### config.mk
export PLATFORM = asap7
export DESIGN_NAME = exe_arbiter
export DESIGN_NICKNAME = d
export VERILOG_FILES = /design/src/rtl/exe_arbiter.sv
export SDC_FILE = /design/constraint.sdc
export NUM_CORES = 1
export LEC_CHECK = 0
export BUFFER_PORTS_ARGS = -buffer_cell BUFx2_ASAP7_75t_R
export CORE_MARGIN = 1.2
export CORE_UTILIZATION = 30
export CORNER = BC
export CTS_CLUSTER_DIAMETER = 50
export CTS_CLUSTER_SIZE = 24
export DETAILED_ROUTE_END_ITERATION = 12
export GPL_TIMING_DRIVEN = 0
export PLACE_DENSITY = 0.57
export SYNTH_ARGS = -nofsm -noshare
export SYNTH_HDL_FRONTEND = slang
export SYNTH_SLANG_ARGS = --single-unit
### constraint.sdc
# times in ps, capacitances in fF
create_clock -name clk -period 820 [get_ports clk]
set_input_delay 0 -clock clk [delete_from_list [all_inputs] [get_ports clk]]
set_output_delay 0 -clock clk [all_outputs]
set_load 0.5 [all_outputs]
### src/rtl/exe_arbiter.sv
// exe_arbiter: round-robin arbiter sharing one 32-bit ALU between two issue ports,
// followed by a one-entry valid/ready result register toward the consumer.
module exe_arbiter #(
  parameter int unsigned WIDTH = 32
) (
  input  logic             clk,
  input  logic             reset,
  input  logic             req0_valid,
  output logic             req0_ready,
  input  logic [WIDTH-1:0] req0_A,
  input  logic [WIDTH-1:0] req0_B,
  input  logic [3:0]       req0_op,
  input  logic             req1_valid,
  output logic             req1_ready,
  input  logic [WIDTH-1:0] req1_A,
  input  logic [WIDTH-1:0] req1_B,
  input  logic [3:0]       req1_op,
  output logic             resp_valid,
  input  logic             resp_ready,
  output logic             resp_id,
  output logic [WIDTH-1:0] ALU_result,
  output logic             Zero_signal
);

  typedef enum logic {EMPTY = 1'b0, FULL = 1'b1} state_t;

  state_t           state;
  logic             last_grant;
  logic             any_req;
  logic             grant;
  logic             can_accept;
  logic             accept;
  logic [WIDTH-1:0] alu_a;
  logic [WIDTH-1:0] alu_b;
  logic [WIDTH-1:0] alu_diff;
  logic [WIDTH-1:0] alu_out;
  logic [3:0]       alu_op;

  assign resp_valid = (state == FULL);

  // Round-robin grant: on contention the requester not granted last wins.
  always_comb begin
    any_req    = req0_valid | req1_valid;
    grant      = req1_valid & (~req0_valid | ~last_grant);
    can_accept = (state == EMPTY) | resp_ready;
    accept     = can_accept & any_req & ~reset;
    req0_ready = accept & ~grant;
    req1_ready = accept & grant;
  end

  // Shared ALU; with no grant the operands default to requester 0 and are ignored.
  always_comb begin
    alu_a    = grant ? req1_A  : req0_A;
    alu_b    = grant ? req1_B  : req0_B;
    alu_op   = grant ? req1_op : req0_op;
    alu_diff = alu_a - alu_b;
    alu_out  = '0;
    casez (alu_op)
      4'b?000: alu_out = alu_a & alu_b;
      4'b?001: alu_out = alu_a | alu_b;
      4'b?010: alu_out = alu_a + alu_b;
      4'b?110: alu_out = alu_diff;
      4'b?111: alu_out = {{(WIDTH-1){1'b0}}, alu_diff[WIDTH-1]};
      default: alu_out = '0;
    endcase
  end

  // Result register; a drain and a new accept on the same edge keep it full.
  always_ff @(posedge clk or posedge reset) begin
    if (reset) begin
      state       <= EMPTY;
      resp_id     <= 1'b0;
      ALU_result  <= '0;
      Zero_signal <= 1'b0;
      last_grant  <= 1'b1;
    end else begin
      case (state)
        EMPTY: if (accept) state <= FULL;
        FULL:  if (!accept && resp_ready) state <= EMPTY;
      endcase
      if (accept) begin
        ALU_result  <= alu_out;
        Zero_signal <= (alu_out == '0);
        resp_id     <= grant;
        last_grant  <= grant;
      end
    end
  end

endmodule

==> results of run 1 <==
==> cell usage in the layout, fill, tap and decap left out, drive strengths merged, types with 7 or more instances in the layout <==
cell and instances:
AND2 112, OR3 33, XOR2 45, NOR3 7
AND3 46, AOI211 11, TIEHI 36, INV 104
AOI21 53, DFFASRHQN 36, OR4 14, AO32 14
XNOR2 36, AND4 20, OA21 58, NOR2 35
BUF 267, AO211 11, NAND2 53, OA211 109
AO21 170, OR2 19, AO221 34, OAI21 17
MAJ 69
==> cell families after synthesis <==
kind of cell             Yosys count  share of synthesized area
AND/OR/NAND/NOR                  351                      0.233
AO/OA/AOI/OAI                    506                      0.419
adder cells (fa/ha/maj)           71                     0.0688
XOR/XNOR                          81                     0.0944
buffers and inverters            189                     0.0846
other                              1                   0.000318
flip-flops                        36                     0.0992
==> per-layer routing <==
| metal | vias to the layer above | track usage | routed length (um) |
|---|---|---|---|
| M1 | 4942 | - | - |
| M2 | 7647 | 0.252 | 2020 |
| M3 | 1082 | 0.205 | 2360 |
| M4 | 112 | 0.0284 | 582 |
| M5 | 0 | 0.0157 | 126 |
| M6 | 0 | 0 | 0 |
| M7 | - | 0 | 0 |
==> worst min-delay path, delay by kind of cell <==
| kind | cells | cell delay [ps] |
|---|---|---|
| AO/OA/AOI/OAI | 2 | 36 |
| buffers and inverters | 1 | 18 |
==> sequential cells by signal (all words and copies together), names as in the netlist <==
register,count
ALU_result,32
Zero_signal,1
last_grant,1
resp_id,1
resp_valid,1
==> layout make-up <==
| class | instances | area [um^2] |
|---|---|---|
| buffer | 88 | 7.17 |
| clock buffer | 5 | 0.875 |
| clock inverter | 3 | 0.219 |
| fill | 2328 | 292 |
| inverter | 101 | 4.46 |
| multi-input combinational | 1009 | 112 |
| sequential | 36 | 13.6 |
| tap | 156 | 4.55 |
| tie | 36 | 1.57 |
| timing repair buffer | 174 | 12.7 |
==> report_power, final <==
part | total [uW] | internal [uW] | switching [uW]
sequential | 91.5 | 80.8 | 10.7
combinational | 532 | 261 | 271
clock | 54.9 | 29.4 | 25.5
total | 679 | 371 | 308
==> through the flow <==
step                      hold slack (ps)  cell area [um^2]  total power [uW]  worst slack, ps  std cells
after detailed placement             22.2               156               622              240       1598
final                                6.81               157               679              229       1608
after floorplan                      5.82               139               517              329       1270
after global routing                 5.72               157               702              218       1608
after CTS                            4.06               157               678              236       1608
after global placement               21.7               156               619              239       1598
==> final timing paths <==
path	start	endpoint	slack (ps)	depth (start not counted)
worst max-delay path	last_grant	Zero_signal	229	19
worst min-delay path	req0_valid	resp_valid	7	3
worst max register to register	last_grant	Zero_signal	229	19
worst min register to register	ALU_result[21]	ALU_result[21]	49	2
max in group asynchronous	reset	last_grant	725	2
min in group asynchronous	reset	ALU_result[2]	15	2
==> impl_results.md, run 1 <==
* Ys async rst share at 1.00
* Horiz. Die Dim at 23.8 um
* GRT Util Overall at 0.103
* P_leak at 0.0997 uW
* Maximum clock frequency at 1690 MHz
* CP dominant cell by count: OR5x1
* Core area at 449 um^2
* Antenna-violating nets left at 0
* DIE AREA at 567 um^2
* Port bufs at 172
* Post-CTS Setup Bufs at 0
* Slowest Stage Delay on Critical Path at 66 ps
* Die H at 23.8 um
* Ranking of synthesized cells by area: AO21x1 11%, DFFASRHQNx1 9.9%, OA211x2 9.2%
* Critical path buffer and inverter count at 5
* CP delay by family, top: compound AO/OA/AOI/OAI gates
* Clock Path Buffers at 2
* RD Place Congestion at 0.625
* Sinks on Clock Net at 36
* DR vias/cell at 8.57
* Most common cell in the synthesized netlist: AO21x1
* CP max stage cell: DFFASRHQNx1
* Final setup fails at 0
* DPL Wire Length at 4310 um
* Yosys reg bits at 36
* Initial cell density of the core at 0.306
* Syn Inst Count at 1235
* Worst-skew pair later-pin latency at 37 ps
* TritonRoute pass-1 iters at 4
* Post-Synthesis Cell Area at 138 um^2
* H-tree depth at 2
* Worst VDD drop at 1060 uV
* Global route total overflow at 0
* CTS buffer count at 5
* Worst path cell trace: INVx2 -> AO21x2 -> BUFx4f -> BUFx3 -> BUFx2 -> BUFx2 -> AO21x1 -> FAx1 -> AOI211x1 -> OA31x2 -> XNOR2x2 -> AO32x1 -> AO21x1 -> OR5x1 -> OR4x1 -> OR5x1 -> OR5x1 -> NOR3x1 -> AO32x2
* Max-cap violations at 0
* CTS tree: done
* Diode count at 0
* Critical Path End Type: register
* CP required at 843 ps
* YS warnings at 1
* Final Slew Violations at 0
* CTS Hold Buffers Added at 2
* I/O Pins at 178
* Post-CTS Resized at 0
* P per Cell Area at 4310 mW/mm^2
* Min Tclk post-route at 591 ps
* Yosys top cell by area: AO21x1
* Fraction of layout cells with a size suffix above 1 at 0.516
* Vias in the first global route at 11.7k
* Critical path class: register to register
* P&R area growth vs syn at 14.4%
* Sequential share of the synthesized area at 0.0992
* Largest net degree at the start of global routing at 38
* Critical Path AT at 614 ps
* Final core occ at 0.350
* Hold/Removal Path Class: primary input to register
* Unique masters post-synth at 45
* Synth top area share at 0.106
* Ys flop type: DFFASRHQNx1
* Final hold vios at 0
* Drc violations at 0
* Worst-path maximum fanout at 10
* Crit path launch type: register
* First-pass GRT wire length at 7180 um
* Final wirelength at 5090 um
* Clk slew on worst S/H paths at 12 ps
* Average wire per standard cell at 3.17 um
* Routed vias at 13.8k
* Period utilisation layout at 0.720
* DRT iter0 DRCs at 398
* Total Nets Final at 1594
* Setup TNS after final layout at 0 ps
* Row count at 78
* Clock Tree Root: BUFx8
* Worst slew margin at 0.249
* Syn_area_per_cell at 0.111 um^2
* RSZ-0062 raised after global routing: no
* Worst slew pin tran at 240 ps
* Synth cell count leaders: 167 x AO21x1, 112 x AND2x2, 109 x OA211x2
* Clk_skew at 1.72 ps
* Status: completed
No activity file was read; power rests on OpenSTA's default activity.
==> run 2, diff against run 1 <==
--- a/config.mk
+++ b/config.mk
@@ -5,6 +5,7 @@
 export SDC_FILE = /design/constraint.sdc
 export NUM_CORES = 1
 export LEC_CHECK = 0
+export ABC_AREA = 1
 export BUFFER_PORTS_ARGS = -buffer_cell BUFx2_ASAP7_75t_R
 export CORE_MARGIN = 1.2
 export CORE_UTILIZATION = 30
@@ -13,7 +14,7 @@
 export CTS_CLUSTER_SIZE = 24
 export DETAILED_ROUTE_END_ITERATION = 12
 export GPL_TIMING_DRIVEN = 0
-export PLACE_DENSITY = 0.57
+export PLACE_DENSITY = 0.58
 export SYNTH_ARGS = -nofsm -noshare
 export SYNTH_HDL_FRONTEND = slang
 export SYNTH_SLANG_ARGS = --single-unit
==> constraint.sdc (replaced) <==
# times in ps, capacitances in fF
create_clock -name clk -period 540 [get_ports clk]
set_input_delay 0 -clock clk [delete_from_list [all_inputs] [get_ports clk]]
set_output_delay 0 -clock clk [all_outputs]
set_load 0.5 [all_outputs]
==> impl_results.md, run 2 <==
* Most frequent cells in the layout: 322 x NAND2x1, 257 x INVx1, 196 x OAI21x1
* Global route total overflow at 0
* TritonRoute pass-1 iters at 4
* Hold/Removal Path Class: primary input to register
* Largest family of logic cells by synthesized area: simple AND/OR/NAND/NOR gates
* Adder-Cell Fraction of Synth Area at 0.00428
* DRT iter0 DRCs at 157
* CTS tree: done
* Row count at 84
* Initial cell density of the core at 0.303
* RSZ-0062 raised after global routing: no
* Crit path launch type: register
* Port bufs at 175
* Diode count at 0
* YS warnings at 1
* Clk_skew at 1.34 ps
* Ys flop type: DFFASRHQNx1
* Synth cell count leaders: 322 x NAND2x1, 257 x INVx1, 196 x OAI21x1
* Critical Path End Type: register
* Most common cell in the synthesized netlist: NAND2x1
* DR vias/cell at 6.91
* Post-CTS Setup Bufs at 0
* Xor/xnor share of the synthesized area at 0.0614
* Worst VDD drop at 1690 uV
* Routed vias at 13.3k
* Synth top area share at 0.180
* Post-Synthesis Cell Area at 157 um^2
* Clock Tree Root: BUFx8
* GRT Util Overall at 0.0889
* First-pass GRT wire length at 6980 um
* Average wire per standard cell at 2.49 um
* Total Nets Final at 1900
* Vias in the first global route at 12.1k
* Syn Inst Count at 1536
* DPL Wire Length at 4260 um
* Fraction of layout cells with a size suffix above 1 at 0.260
* Sequential share of the synthesized area at 0.0870
* CP required at 571 ps
* Die H at 25.3 um
* Yosys top cell by area: NAND2x1
* CTS buffer count at 5
* Core area at 517 um^2
* H-tree depth at 2
* Max-cap violations at 0
* Clock Path Buffers at 2
* DIE AREA at 638 um^2
* Max reg flops at 32
* Period utilisation layout at 0.843
* CTS Hold Buffers Added at 4
* Ys async rst share at 1.00
* Worst-path maximum fanout at 10
* Critical Path AT at 486 ps
* Worst slew margin at 0.298
* Simple-gate share of the synthesized area at 0.416
* P_leak at 0.106 uW
* Commonest non-fill, non-tap cell in the layout: NAND2x1
* Sinks on Clock Net at 36
* PnR Total Power at 1240 uW
* Final hold vios at 0
* Clk slew on worst S/H paths at 11 ps
* Unique masters post-synth at 40
* Final core occ at 0.343
* Status: completed
* Ranking of synthesized cells by area: NAND2x1 18%, OAI21x1 15%, AOI21x1 12%
* Final Slew Violations at 0
* Min Tclk post-route at 455 ps
* Most flops, register: ALU_result
* I/O Pins at 178
* P per Cell Area at 6980 mW/mm^2
* Post-CTS Resized at 0
* Hold path depth at 5
* FF-to-FF path depth at 24
* Maximum clock frequency at 2200 MHz
* Final setup fails at 0
* Compound-gate portion of the synthesized area at 0.325
* Horiz. Die Dim at 25.3 um
* P&R area growth vs syn at 13.2%
* Largest net degree at the start of global routing at 37
* Worst hold slack at 5.99 ps
* Yosys reg bits at 36
* Antenna-violating nets left at 0
* Setup TNS after final layout at 0 ps
* Worst slew pin tran at 225 ps
* Syn_area_per_cell at 0.102 um^2
* RD Place Congestion at 0.621
* Final wirelength at 4790 um
* Drc violations at 0
* Critical path class: register to register
* Worst-skew pair later-pin latency at 36 ps
run 2: cell types whose count changed in the layout (fill, tap and decap cells not counted), moves of 49 or more:
cell | before | now
OA21x2 | 58 | 6
NAND2x1 | 53 | 322
INVx1 | 98 | 257
OA211x2 | 109 | 8
BUFx2 | 240 | 191
AO21x1 | 167 | 49
AOI21x1 | 53 | 164
OAI21x1 | 17 | 196
NOR2x1 | 35 | 195
MAJx2 | 69 | 2
AND2x2 | 112 | 63
run 2: stage by stage:
step	setup slack [ps]	cell area [um^2]	cells
2_1_floorplan	158	158	1571
3_3_place_gp	97.2	176	1914
3_5_place_dp	94.7	176	1914
4_1_cts	91.9	177	1926
5_1_grt	69.7	177	1926
6_report	84.7	177	1926
run 2: path summary, 6_finish.rpt:
path | startpoint | end | slack (ps)
min in group asynchronous | reset | resp_valid | 29
worst min register to register | ALU_result[2] | ALU_result[2] | 39
max in group asynchronous | reset | last_grant | 440
worst max register to register | last_grant | Zero_signal | 85
worst max-delay path | last_grant | Zero_signal | 85
worst min-delay path | req0_valid | resp_valid | 6
run 2: kinds of logic (layout without fill, tap and decap cells):
family,count (synthesis),in the layout
AO/OA/AOI/OAI,443,443
buffers and inverters,312,499
flip-flops,36,36
AND/OR/NAND/NOR,680,680
other,1,36
adder cells (fa/ha/maj),4,4
XOR/XNOR,60,60
run 2: power breakdown:
part           switching, uW  internal, uW
clock network           33.1          54.8
logic                    663           356
registers               13.3           118
run 2: routing by layer:
metal | GRT usage | wire [um] | vias to the layer above
M6 | 0 | 0 | 0
M4 | 0.0203 | 457 | 87
M2 | 0.226 | 2050 | 7238
M1 | - | - | 5204
M5 | 0.0147 | 120 | 0
M7 | 0 | 0 | -
M3 | 0.170 | 2160 | 777
run 2: final cells by class:
type                            count  area (um^2)
Sequential cell                    36         13.6
Multi-Input combinational cell   1187          126
Clock buffer                        8         1.20
Timing Repair Buffer              179         13.0
Inverter                          281         12.7
Buffer                             31         3.98
Fill cell                        2726          339
Tie cell                           36         1.57
Tap cell                          168         4.90
run 2: critical path, cell delays in order (launching register included):
cell	delay [ps]
DFFASRHQNx1	45
INVx1	12
AOI21x1	25
BUFx6f	25
BUFx6f	20
BUFx3	28
NAND2x1	11
NAND2x1	14
NOR2x1	19
FAx1	29
INVx1	19
AOI21x1	14
OAI21x1	16
OAI21x1	17
AOI21x1	22
INVx1	13
NAND2x1	8
AOI21x1	10
NOR2x1	18
NAND2x1	15
NOR2x1	12
NAND3x1	13
NOR2x1	12
NAND2x1	10
OAI21x1	8
